===== config.mk =====
export PLATFORM = ihp-sg13g2
export DESIGN_NAME = uart_tx_fifo
export DESIGN_NICKNAME = d
export VERILOG_FILES = /design/src/rtl/symenc_pkg.sv /design/src/rtl/sync_fifo.sv /design/src/rtl/uart_tx_fifo.sv
export SDC_FILE = /design/constraint.sdc
export NUM_CORES = 1
export LEC_CHECK = 0
export BUFFER_PORTS_ARGS = -buffer_cell sg13g2_buf_2
export CELL_PAD_IN_SITES_DETAIL_PLACEMENT = 0
export CELL_PAD_IN_SITES_GLOBAL_PLACEMENT = 2
export CORE_ASPECT_RATIO = 0.8
export CORE_MARGIN = 20
export CORE_UTILIZATION = 51
export DETAILED_ROUTE_END_ITERATION = 7
export GPL_ROUTABILITY_DRIVEN = 1
export GPL_TIMING_DRIVEN = 1
export PLACE_DENSITY = 0.92
export SLEW_MARGIN = 15
export SYNTH_ARGS = -nofsm -noshare
export SYNTH_HDL_FRONTEND = slang
export SYNTH_HIERARCHICAL = 1
export SYNTH_SLANG_ARGS = --single-unit

===== constraint.sdc =====
create_clock -name clock -period 2.9 [get_ports clock]
set_clock_uncertainty 0.2 [all_clocks]
set_input_delay 0.435 -clock clock [delete_from_list [all_inputs] [get_ports clock]]
set_output_delay 0.435 -clock clock [all_outputs]
set_load 0.01 [all_outputs]

===== src/rtl/symenc_pkg.sv =====
`default_nettype none
// ============================================================================
// Module      : symenc_pkg
// Description : Shared types and defaults for the symbol-encoder UART path.
// Revision    : 1.0 - initial release
// ============================================================================
package symenc_pkg;

    // Serialiser frame phases: idle line, start bit, 8 data bits, stop bit
    typedef enum logic [1:0] {
        IDLE  = 2'd0,
        START = 2'd1,
        DATA  = 2'd2,
        STOP  = 2'd3
    } uart_state_t;

    localparam int DEFAULT_CLOCK_HZ = 50_000_000;
    localparam int DEFAULT_BAUD     = 115200;

endpackage
`default_nettype wire


===== src/rtl/sync_fifo.sv =====
`default_nettype none
// ============================================================================
// Module      : sync_fifo
// Description : Single-clock FIFO with extra-MSB pointers for full/empty
//               detection. Writes while full and reads while empty are ignored.
// Revision    : 1.0 - initial release
// ============================================================================
module sync_fifo #(
    parameter int WIDTH = 8,
    parameter int DEPTH = 16
) (
    input  logic                         clk,
    input  logic                         rst_n,
    input  logic                         i_wr_en,
    input  logic [WIDTH-1:0]             i_wr_data,
    input  logic                         i_rd_en,
    output logic [WIDTH-1:0]             o_rd_data,
    output logic                         o_full,
    output logic                         o_empty,
    output logic [$clog2(DEPTH+1)-1:0]   o_count
);

    localparam int c_ADDR_W = $clog2(DEPTH);

    if ((DEPTH < 2) || ((DEPTH & (DEPTH - 1)) != 0)) begin : g_bad_depth
        $error("sync_fifo: DEPTH must be a power of 2 and at least 2");
    end

    logic [WIDTH-1:0]  r_mem [DEPTH];
    logic [c_ADDR_W:0] r_wr_ptr;
    logic [c_ADDR_W:0] r_rd_ptr;
    logic              w_full;
    logic              w_empty;
    logic              w_do_wr;
    logic              w_do_rd;

    // Same slot with differing wrap bits means the writer is a full lap ahead
    assign w_full  = (r_wr_ptr[c_ADDR_W] != r_rd_ptr[c_ADDR_W]) &&
                     (r_wr_ptr[c_ADDR_W-1:0] == r_rd_ptr[c_ADDR_W-1:0]);
    assign w_empty = (r_wr_ptr == r_rd_ptr);
    assign w_do_wr = i_wr_en && !w_full;
    assign w_do_rd = i_rd_en && !w_empty;

    assign o_rd_data = r_mem[r_rd_ptr[c_ADDR_W-1:0]];
    assign o_full    = w_full;
    assign o_empty   = w_empty;
    assign o_count   = r_wr_ptr - r_rd_ptr;

    // Storage array; contents need no reset because the pointers gate all reads
    always_ff @(posedge clk) begin
        if (w_do_wr) begin
            r_mem[r_wr_ptr[c_ADDR_W-1:0]] <= i_wr_data;
        end
    end

    // Pointer update; reset discards all queued entries
    always_ff @(posedge clk or negedge rst_n) begin
        if (!rst_n) begin
            r_wr_ptr <= '0;
            r_rd_ptr <= '0;
        end else begin
            if (w_do_wr) begin
                r_wr_ptr <= r_wr_ptr + 1'b1;
            end
            if (w_do_rd) begin
                r_rd_ptr <= r_rd_ptr + 1'b1;
            end
        end
    end

endmodule
`default_nettype wire


===== src/rtl/uart_tx_fifo.sv =====
`default_nettype none
// ============================================================================
// Module      : uart_tx_fifo
// Description : Buffered 8N1 UART transmitter. Bytes enter a FIFO over a
//               valid/ready handshake and leave back-to-back at a fixed baud.
// Revision    : 1.0 - initial release
// ============================================================================
module uart_tx_fifo
    import symenc_pkg::*;
#(
    parameter int CLOCK_HZ   = DEFAULT_CLOCK_HZ,
    parameter int BAUD       = DEFAULT_BAUD,
    parameter int FIFO_DEPTH = 16
) (
    input  logic                              clock,
    input  logic                              reset_n,
    input  logic [7:0]                        in_data,
    input  logic                              in_valid,
    output logic                              in_ready,
    output logic                              tx,
    output logic                              busy,
    output logic [$clog2(FIFO_DEPTH+1)-1:0]   fifo_count
);

    localparam int c_CLKS_PER_BIT = CLOCK_HZ / BAUD;
    localparam int c_BAUD_W       = (c_CLKS_PER_BIT < 2) ? 1 : $clog2(c_CLKS_PER_BIT);
    localparam logic [c_BAUD_W-1:0] c_BAUD_LAST = c_BAUD_W'(c_CLKS_PER_BIT - 1);

    if (c_CLKS_PER_BIT < 2) begin : g_bad_baud
        $error("uart_tx_fifo: CLOCK_HZ / BAUD must be at least 2");
    end

    logic                w_fifo_full;
    logic                w_fifo_empty;
    logic [7:0]          w_fifo_rd_data;
    logic                w_push;
    logic                w_pop;
    logic                w_baud_wrap;

    uart_state_t         r_state;
    logic [c_BAUD_W-1:0] r_baud_cnt;
    logic [2:0]          r_bit_idx;
    logic [7:0]          r_shift;
    logic                r_tx;

    // Ready depends only on registered FIFO state, so a same-cycle pop never frees a slot early
    assign in_ready    = !w_fifo_full;
    assign w_push      = in_valid && !w_fifo_full;
    assign w_baud_wrap = (r_baud_cnt == c_BAUD_LAST);
    // Pop from idle, or at the last stop-bit cycle to chain the next frame with no gap
    assign w_pop       = !w_fifo_empty &&
                         ((r_state == IDLE) || ((r_state == STOP) && w_baud_wrap));

    assign tx   = r_tx;
    assign busy = (r_state != IDLE) || !w_fifo_empty;

    sync_fifo #(
        .WIDTH (8),
        .DEPTH (FIFO_DEPTH)
    ) u_fifo (
        .clk       (clock),
        .rst_n     (reset_n),
        .i_wr_en   (w_push),
        .i_wr_data (in_data),
        .i_rd_en   (w_pop),
        .o_rd_data (w_fifo_rd_data),
        .o_full    (w_fifo_full),
        .o_empty   (w_fifo_empty),
        .o_count   (fifo_count)
    );

    // Serialiser FSM with baud counter; tx is registered and trails the state by one cycle
    always_ff @(posedge clock or negedge reset_n) begin
        if (!reset_n) begin
            r_state    <= IDLE;
            r_baud_cnt <= '0;
            r_bit_idx  <= '0;
            r_shift    <= '0;
            r_tx       <= 1'b1;
        end else begin
            case (r_state)
                IDLE:    r_tx <= 1'b1;
                START:   r_tx <= 1'b0;
                DATA:    r_tx <= r_shift[0];
                STOP:    r_tx <= 1'b1;
                default: r_tx <= 1'b1;
            endcase

            case (r_state)
                IDLE: begin
                    if (w_pop) begin
                        r_shift    <= w_fifo_rd_data;
                        r_baud_cnt <= '0;
                        r_bit_idx  <= '0;
                        r_state    <= START;
                    end
                end
                START: begin
                    if (w_baud_wrap) begin
                        r_baud_cnt <= '0;
                        r_state    <= DATA;
                    end else begin
                        r_baud_cnt <= r_baud_cnt + 1'b1;
                    end
                end
                DATA: begin
                    if (w_baud_wrap) begin
                        r_baud_cnt <= '0;
                        r_shift    <= r_shift >> 1;
                        r_bit_idx  <= r_bit_idx + 3'd1;
                        if (r_bit_idx == 3'd7) begin
                            r_state <= STOP;
                        end
                    end else begin
                        r_baud_cnt <= r_baud_cnt + 1'b1;
                    end
                end
                STOP: begin
                    if (w_baud_wrap) begin
                        r_baud_cnt <= '0;
                        if (w_pop) begin
                            r_shift   <= w_fifo_rd_data;
                            r_bit_idx <= '0;
                            r_state   <= START;
                        end else begin
                            r_state <= IDLE;
                        end
                    end else begin
                        r_baud_cnt <= r_baud_cnt + 1'b1;
                    end
                end
                default: begin
                    r_state <= IDLE;
                end
            endcase
        end
    end

endmodule
`default_nettype wire


==> run summary, run 1 <==
Counting I/O delays and the setup requirement, the final critical path takes 2430 ps. The Yosys step of the flow raised 4 warnings. The tools report the number of setup violations in the final report as 0. The register-to-register path setup slack was 640 ps. The tightest slew margin relative to the limit was 0.713; the weighted congestion reported at the end of routability-driven placement was 0.460. After detailed routing, the average wire length per cell comes to 31.3 um. The most frequent cell on the critical path was sg13g2_inv_1.

The run gives 5 as the number of levels the H-tree was split into. The slew at the pin closest to its max-slew limit is 720 ps, and the number of ports placed on the die boundary is 19. For this block, the initial DRC count from the detailed router was 166. Among all flip-flop cells after synthesis, the most frequent one is sg13g2_dfrbpq_1. The post-synthesis to final-layout area growth was 15.5%; the aggregate global routing overflow was 0. The worst register-to-register path begins at u_fifo/r_wr_ptr[3].

For the well-tap cell count, the log shows 0. Power spread over the standard cell area amounts to 494 nW/um^2. After clock tree synthesis, the clock-pin slew on the worst setup and hold paths is 30 ps. The first-pass GRT wire length was 37.0 mm; the fraction of the yosys area taken by sequential cells was 0.546.

The logs give 0 for the number of nets with antenna violations after routing and 0.522 for the initial cell density of the core. Data on the critical path arrives at its endpoint at 1790 ps. TritonCTS built the clock tree. After synthesis the cells add up to 14,400 um^2.

Insertion delay of the later-clocked pin in the worst-skew pair: 370 ps. The logs give 16,700 um^2 for the post-route cell area and 2270 ps for the data required time of the worst path. The clock passes through at most 3 buffers. The flow ran to the end, but the final reports show violations. Counting every sink on the clock net gives 161.

The launch point of the worst path was u_fifo/r_rd_ptr[0]. The run gives 1 as the max-fanout violation count. The tree is rooted in a sg13g2_buf_8.

Of all nets on the critical path, the largest fanout is 8. For the setup fix buffers added after clock tree synthesis, the log shows 0. Setup repair after global routing left no endpoint under its margin. The die is 228 um wide. Input and output buffers added on the ports amount to 18.

The setup path with the least slack is of type reg2out. The checks that failed: fanout limit. The tools report the total of max-cap violations as 0. Slowest stage cell on the critical path: sg13g2_dfrbpq_1.

The share of cells above drive strength 1 works out to 0.0986. The total negative setup slack came out at 0 ps. The area of placed instances is 15,200 um^2, and the total number of nets in the final design is 773. The count of cells along the worst hold path is 2, and the number of CTS-inserted buffers is 49. The logs give 17 for the largest net degree at the start of global routing and 575 for the number of instances in the synthesized netlist. The final core utilization is 0.603, and the number of vias after detailed routing is 4,633. Dividing the detail-routed via count by the number of cells gives 6.09. The worst hold slack across all endpoints was 69.0 ps.

In this run the most critical hold path is launched from in_data[3]. The run gives 4 as the iteration count of the initial detailed-routing pass. The number of antenna diodes in the final layout is 0. Global-route total usage across every layer: 0.0753.

The path with the worst hold slack has its endpoint at u_fifo/r_mem[4][3]. The via count of the first global-routing pass came out at 5,157. The worst setup path is captured at an output pin. The tools report the max-slew violation count as 0. The die covers 43,500 um^2. The DRC violations left is 0, and the per-instance average area after synthesis is 25.1 um^2. The tools report the number of different library cells in the post-synthesis netlist as 38. In this run the critical register-to-register path is captured at u_fifo/r_mem[10][0]. Counting flops and latches in the post-synthesis netlist gives 161.

Quantity of gates resized following cts: 0. The die height is 191 um. The tightest min-delay check is of the in2reg type.

Static timing analysis puts the maximum clock frequency at 412 MHz. Power comes to 8.24 mW. The worst register-to-register path has a depth of 9. The maximum resistive drop on vdd was 5660 uV; the total count of hold-check failures in the final report was 0. Walking the worst path, the cells encountered are xor2_1, nor4_2, and2_1, buf_1, inv_1, nor2_2, inv_1, buf_2. The share of the clock period used by the worst path came out at 0.838. For this design the static power due to leakage is 812 nW.

The floorplan has 39 rows. The logs give 0 for the total of hold buffers inserted after clock tree synthesis and 23.8 mm for the total wirelength of the detailed-routed design. The wire-length estimate of the detail-placed layout is 17.4 mm. The total core area was 27,700 um^2. The tools report the number of antenna violations at the first check in global routing as 0.

The worst setup path is launched from a flip-flop. For this run, the slowest stage of the critical path takes 260 ps.
==> metrics by stage <==
stage	worst slack [ps]	instances
after CTS	455	761
after global routing	273	761
after floorplan	1030	702
after detailed placement	698	711
after global placement	779	711
final	470	761
==> cells in the mapped netlist (all sizes together) (2+ instances only) <==
| cell | count | share of area |
|---|---|---|
| or3 | 3 | 0.0026 |
| mux4 | 40 | 0.11 |
| and2 | 7 | 0.0044 |
| a221oi | 2 | 0.0020 |
| dfrbpq | 161 | 0.55 |
| nand2 | 23 | 0.012 |
| or2 | 3 | 0.0019 |
| and4 | 9 | 0.0092 |
| a21o | 2 | 0.0018 |
| o21ai | 21 | 0.013 |
| and3 | 3 | 0.0026 |
| buf | 58 | 0.050 |
| xor2 | 11 | 0.011 |
| a21oi | 12 | 0.0075 |
| mux2 | 141 | 0.18 |
| inv | 13 | 0.0049 |
| nor2b | 8 | 0.0053 |
| xnor2 | 11 | 0.011 |
| nand3 | 14 | 0.0088 |
| nor3 | 4 | 0.0030 |
| nand2b | 5 | 0.0035 |
| nand4 | 8 | 0.0060 |
| or4 | 2 | 0.0020 |
| nor2 | 10 | 0.0055 |
==> layer usage <==
metal | GRT usage | wire [um] | vias up
Metal5 | 0 | 0 | -
Metal4 | 0 | 111 | 0
Metal3 | 0.135 | 11500 | 28
Metal2 | 0.170 | 12200 | 2110
Metal1 | - | - | 2495
==> worst max-delay path by stage <==
stage,endpoint,slack (ps)
2_1_floorplan,u_fifo/r_mem[11][0],1030
3_3_place_gp,u_fifo/r_mem[10][4],780
3_5_place_dp,u_fifo/r_mem[9][1],700
4_1_cts,busy,450
5_1_grt,busy,270
6_report,busy,470
==> worst max-delay path: cells and delay by family, from the launching register on <==
kind | cells | cell delay (ps)
simple gates | 3 | 580
xor+xnor | 1 | 140
flops | 1 | 260
buf+inv | 4 | 470
==> placed cells by master, fill, tap and decap left out, types with 4 or more instances in the layout <==
master / n
sg13g2_nand2b_1: 4
sg13g2_dfrbpq_1: 161
sg13g2_mux2_1: 141
sg13g2_and4_1: 8
sg13g2_buf_2: 18
sg13g2_tiehi: 128
sg13g2_a21oi_1: 12
sg13g2_nand2_1: 22
sg13g2_buf_1: 49
sg13g2_nor2_1: 8
sg13g2_xor2_1: 11
sg13g2_o21ai_1: 21
sg13g2_buf_16: 16
sg13g2_inv_1: 14
sg13g2_nand4_1: 8
sg13g2_and2_1: 7
sg13g2_mux4_1: 40
sg13g2_xnor2_1: 11
sg13g2_buf_8: 33
sg13g2_nor2b_1: 7
sg13g2_nand3_1: 14
==> state kept, by name, summed over array words and instances (netlist names) <==
register,cells
r_baud_cnt,9
r_bit_idx,3
r_shift,8
r_state,2
tx,1
u_fifo/r_mem,128
u_fifo/r_rd_ptr,5
u_fifo/r_wr_ptr,5
==> power breakdown <==
part	switching (mW)	internal, mW
registers	0.318	4.21
clock network	0.730	1.63
logic	0.507	0.831
total	1.55	6.68
==> final cells by class <==
| cell class | instances | area (um^2) |
|---|---|---|
| clock buffers | 49 | 1500 |
| clock inverters | 1 | 5.44 |
| fillers | 1303 | 11000 |
| inverters | 13 | 70.8 |
| multi-input cells | 342 | 5760 |
| flip-flops and latches | 161 | 7890 |
| tie cells | 128 | 929 |
| repair buffers | 67 | 519 |
==> cell families (layout without fill, tap and decap cells) <==
family / Yosys count / count (layout) / share of synthesized area
AO/OA/AOI/OAI: 38 / 38 / 0.0252
flip-flops: 161 / 161 / 0.546
buffers and inverters: 71 / 130 / 0.0545
other: 1 / 128 / 0.000502
multiplexers: 181 / 181 / 0.283
AND/OR/NAND/NOR: 101 / 101 / 0.0691
XOR/XNOR: 22 / 22 / 0.0221
(Power assumes the default switching activity.)
==> run 2, diff against run 1 <==
--- a/config.mk
+++ b/config.mk
@@ -5,16 +5,17 @@
 export SDC_FILE = /design/constraint.sdc
 export NUM_CORES = 1
 export LEC_CHECK = 0
+export ABC_AREA = 1
 export BUFFER_PORTS_ARGS = -buffer_cell sg13g2_buf_2
 export CELL_PAD_IN_SITES_DETAIL_PLACEMENT = 0
 export CELL_PAD_IN_SITES_GLOBAL_PLACEMENT = 2
 export CORE_ASPECT_RATIO = 0.8
 export CORE_MARGIN = 20
-export CORE_UTILIZATION = 51
+export CORE_UTILIZATION = 37
 export DETAILED_ROUTE_END_ITERATION = 7
 export GPL_ROUTABILITY_DRIVEN = 1
 export GPL_TIMING_DRIVEN = 1
-export PLACE_DENSITY = 0.92
+export PLACE_DENSITY = 0.81
 export SLEW_MARGIN = 15
 export SYNTH_ARGS = -nofsm -noshare
 export SYNTH_HDL_FRONTEND = slang
==> constraint.sdc (replaced) <==
create_clock -name clock -period 2.15 [get_ports clock]
set_clock_uncertainty 0.2 [all_clocks]
set_input_delay 0.3225 -clock clock [delete_from_list [all_inputs] [get_ports clock]]
set_output_delay 0.3225 -clock clock [all_outputs]
set_load 0.01 [all_outputs]
==> run 2 against run 1 <==
Net effect: the run still ends with fanout limit unresolved; cell count grew 69%; clock power grew 36%; die area grew 40%; synthesized area grew 9.2%; worst setup slack lost 340 ps; synthesized cell count grew 85%; register-to-register slack lost 430 ps; global-route usage is essentially flat; first-iteration DRC count grew 68%; sequential power grew 40%; wire length grew 43%.
==> run summary, run 2 <==
The run finished, with violations left. Violations in the final reports: fanout limit (unchanged). Width of the chip: 271 um (was 228 um).

For the number of filler instances in the final layout, the log shows 2,635 (was 1,303). The tools report the fraction of the yosys area taken by sequential cells as 0.500 (was 0.546). The tightest slew margin relative to the limit is 0.757 (was 0.713). The leading cell type in the layout, fill and taps excluded is sg13g2_nand2_1 (was sg13g2_dfrbpq_1).

For the number of placement rows, the log shows 48 (was 39). The share of cells above drive strength 1 is 0.0807 (was 0.0986). The tools report the total Metal3 wirelength after detailed routing as 16.6 mm (was 11.5 mm).

The top routing layer in use is Metal5 (was Metal4). Ranking of synthesized cells by instance count: sg13g2_nand2_1, sg13g2_nand3_1, sg13g2_dfrbpq_1 (was sg13g2_dfrbpq_1, sg13g2_mux2_1, sg13g2_mux4_1). The flip-flop and latch count after synthesis is 161 (unchanged), and the max-slew violation count is 0 (unchanged).

The logs give 15,800 um^2 (was 14,400 um^2) for the mapped cell area and 0.456 (was 0.460) for the weighted congestion reported at the end of routability-driven placement. The die height was 225 um (was 191 um); the number of setup violations in the final report was 0 (unchanged). The logs give 49 (unchanged) for the number of CTS-inserted buffers and 1,288 (was 761) for the number of cells in the finished layout apart from fillers. The max-fanout violation count is 1 (unchanged). Cell types occupying the most area after synthesis: sg13g2_dfrbpq_1, sg13g2_nand2_1, sg13g2_nand3_1, sg13g2_nand2b_1, sg13g2_buf_1 (was sg13g2_dfrbpq_1, sg13g2_mux2_1, sg13g2_mux4_1, sg13g2_buf_8, sg13g2_buf_1). The number of nets with antenna violations after routing is 0 (unchanged). The tools report the number of warnings reported in the yosys synthesis log as 4 (unchanged). The aggregate global routing overflow is 0 (unchanged), and the maximum clock frequency is 496 MHz. The per-instance average area after synthesis was 14.9 um^2 (was 25.1 um^2).

The number of levels the H-tree was split into was 5 (unchanged); the first-pass GRT wire length was 52.9 mm (was 37.0 mm). The combinational family with the most area after synthesis was simple AND/OR/NAND/NOR gates (was multiplexers). The global-route total usage across every layer is 0.0753 (about the same). The logs give 6650 um^2 (was 5760 um^2) for the multi-input combinational cell area and 17 (unchanged) for the largest net degree at the start of global routing. The logs give 1,300 (was 773) for the total number of nets in the final design and 1,228 (was 711) for the placed cell count. The tools report the register-to-register path setup slack as 210 ps (was 640 ps).

The total negative setup slack was 0 ps (unchanged); the number of diodes added for antenna fixing was 0 (unchanged). The initial cell density of the core is 0.377 (was 0.522), and the number of different library cells in the post-synthesis netlist is 31 (was 38). The launch point of the worst hold path was u_fifo/r_mem[13][0] (was in_data[3]).

The total core area came out at 41,800 um^2 (was 27,700 um^2). The cell accounting for the most synthesized area was sg13g2_dfrbpq_1 (unchanged). The smallest clock period supported by the final layout is computed as 2020 ps. The path class of the lowest-slack min-delay path is reg2reg (was in2reg). The count of routing violations after the opening detailed-route iteration was 279 (was 166).

The run gives 0 (unchanged) as the well-tap cell count. The tools report the iteration count of the initial detailed-routing pass as 5 (was 4). The top flip-flop cell by instance count after synthesis was sg13g2_dfrbpq_1 (unchanged). The post-synthesis xor/xnor area fraction was 0.0156 (was 0.0221); the total number of clock tree sinks was 161 (unchanged).

For the total count of hold-check failures in the final report, the log shows 0 (unchanged). The data required time of the worst path is 1630 ps (was 2270 ps), and the count of cells along the worst hold path is 2 (unchanged). The area of the die was 60,800 um^2 (was 43,500 um^2). The maximum fanout along the worst path works out to 6 (was 8). The post-synthesis simple-gate area fraction works out to 0.362 (was 0.0691).

The number of instances in the synthesized netlist is 1,061 (was 575), and the via count normalized by instance count is 5.68 (was 6.09). Clock transition at the registers of the reported paths: 30 ps (about the same). Most frequent cells in the layout: sg13g2_nand2_1, sg13g2_nand3_1, sg13g2_dfrbpq_1 (was sg13g2_dfrbpq_1, sg13g2_mux2_1, sg13g2_tiehi). The reg-to-reg critical path startpoint was u_fifo/r_rd_ptr[0] (was u_fifo/r_wr_ptr[3]). The run gives 17.0 mm (was 12.2 mm) as the detailed-routing wirelength on Metal2.

The total wirelength of the detailed-routed design is 34.1 mm (was 23.8 mm). TritonCTS built the clock tree. The most frequent cell after synthesis was sg13g2_nand2_1 (was sg13g2_dfrbpq_1).

The type of the worst setup path was reg2out (unchanged). For the arrival time reported for the critical path endpoint, the log shows 1490 ps (was 1790 ps). The launching element type of the critical path is a flip-flop (unchanged). The total of max-cap violations was 0 (unchanged); the portion of netlist area occupied by mux cells was 0.00805 (was 0.283). The power per cell area is 738 nW/um^2 (was 494 nW/um^2). The share of the clock period used by the worst path was 0.938; the worst reg-to-reg path cell count was 8 (was 9).

The flip-flop count of the largest register after layout is 128 (unchanged). The worst hold slack across all endpoints was 88.9 ps (was 69.0 ps); the DRC violations left was 0 (unchanged). The complex-gate fraction of the synthesized area is 0.0359 (was 0.0252).

The post-synthesis to final-layout area growth was 16.4% (was 15.5%). The tools report the launch point of the worst path as u_fifo/r_rd_ptr[0] (unchanged). The fraction of synthesized cell area taken by the top area cell type works out to 0.500 (was 0.546). The area occupied by registers came out at 7890 um^2 (unchanged). Critical path endpoint category: an output pin (unchanged).

The setup slack of the critical path after layout was 134 ps (was 470 ps); the count of input and output buffers was 18 (unchanged). Detailed placer's ending HPWL: 25.4 mm (was 17.4 mm). The via count of the first global-routing pass is 7,775 (was 5,157), and the maximum resistive drop on vdd is 15,200 uV (was 5660 uV). Worst-case clock buffer depth: 3 (unchanged). The leakage power figure came out at 1540 nW (was 812 nW). The tools report the clock root buffer as sg13g2_buf_8 (unchanged).

The detail-routed net length per standard cell is 26.5 um (was 31.3 um), and the number of vias after detailed routing is 7,311 (was 4,633). For the worst setup slack after placement, the log shows 200 ps (was 698 ps). The number of antenna violations at the first check in global routing was 0 (unchanged). The routed wire length on Metal4 came out at 460 um (was 111 um).

The run gives 370 ps (about the same) as the insertion delay of the later-clocked pin in the worst-skew pair. The slew at the pin closest to its max-slew limit is 610 ps (was 720 ps), and the number of ports placed on the die boundary is 19 (unchanged).
## run 2: cell count changes in the layout (fill, tap and decap cells not counted), moves of 12 or more
| cell | previous run | this run |
|---|---|---|
| sg13g2_mux4_1 | 40 | 0 |
| sg13g2_nand2_1 | 22 | 334 |
| sg13g2_nand3_1 | 14 | 195 |
| sg13g2_buf_1 | 49 | 104 |
| sg13g2_inv_1 | 14 | 35 |
| sg13g2_nand2b_1 | 4 | 63 |
| sg13g2_nand4_1 | 8 | 20 |
| sg13g2_nor2_1 | 8 | 36 |
| sg13g2_mux2_1 | 141 | 7 |
| sg13g2_a21oi_1 | 12 | 31 |
## run 2: layout make-up
type | instances | area share
inverter | 39 | 0.0123
sequential | 161 | 0.430
clock inverter | 1 | 0.000296
multi-input combinational | 771 | 0.362
clock buffer | 49 | 0.0819
timing repair buffer | 139 | 0.0631
tie | 128 | 0.0506
## run 2: worst max-delay path, stage by stage (launching register included)
cell and delay, ps:
sg13g2_dfrbpq_1 270, sg13g2_inv_4 90, sg13g2_nor2_1 120, sg13g2_inv_1 70
sg13g2_a21oi_2 120, sg13g2_a21oi_1 50, sg13g2_nor2_1 80, sg13g2_xnor2_1 190
sg13g2_buf_2 140
## run 2: final timing paths
path	endpoint
max	fifo_count[3]
min	u_fifo/r_mem[13][0]
max reg2reg	u_fifo/r_mem[14][1]
min reg2reg	u_fifo/r_mem[13][0]
max in group asynchronous	u_fifo/r_rd_ptr[0]
min in group asynchronous	r_baud_cnt[7]
## run 2: metal layers
metal,GRT usage,up-vias
Metal1,-,3901
Metal2,0.170,3342
Metal3,0.133,66
Metal4,0.00120,2
Metal5,0,-
## run 2: what timing repair did
item / CTS / global route
setup buffers: 0 / 2
endpoints found under the setup margin: 1 / 11
resized for setup: 1 / 2
hold endpoints to repair: 13 / 0
cloned: 0 / 0
hold buffers: 8 / 0
pin swaps: 0 / 3
## run 2: cells by family (layout without fill, tap and decap cells)
kind of cell              Yosys count  after routing
AOI/OAI and AO/OA                  58             58
DFF                               161            161
muxes                               7              7
and+or+nand+nor                   689            689
xor gates and xnor gates           17             17
buffers and inverters             128            228
other                               1            128
## run 2: metrics by stage
step | total power, mW | area [um^2] | util
after detailed placement | 10.3 | 16700 | 0.399
after global placement | 10.3 | 16700 | 0.399
after CTS | 13.6 | 18300 | 0.439
after floorplan | 9.06 | 16700 | -
after global routing | 14.3 | 18400 | 0.439
final | 13.6 | 18400 | 0.439
## run 2: power breakdown
part | total, mW | internal (mW) | switching [mW]
Sequential | 6.35 | 5.87 | 0.482
Clock | 3.23 | 2.21 | 1.02
Combinational | 3.97 | 1.50 | 2.47
Total | 13.6 | 9.58 | 3.97
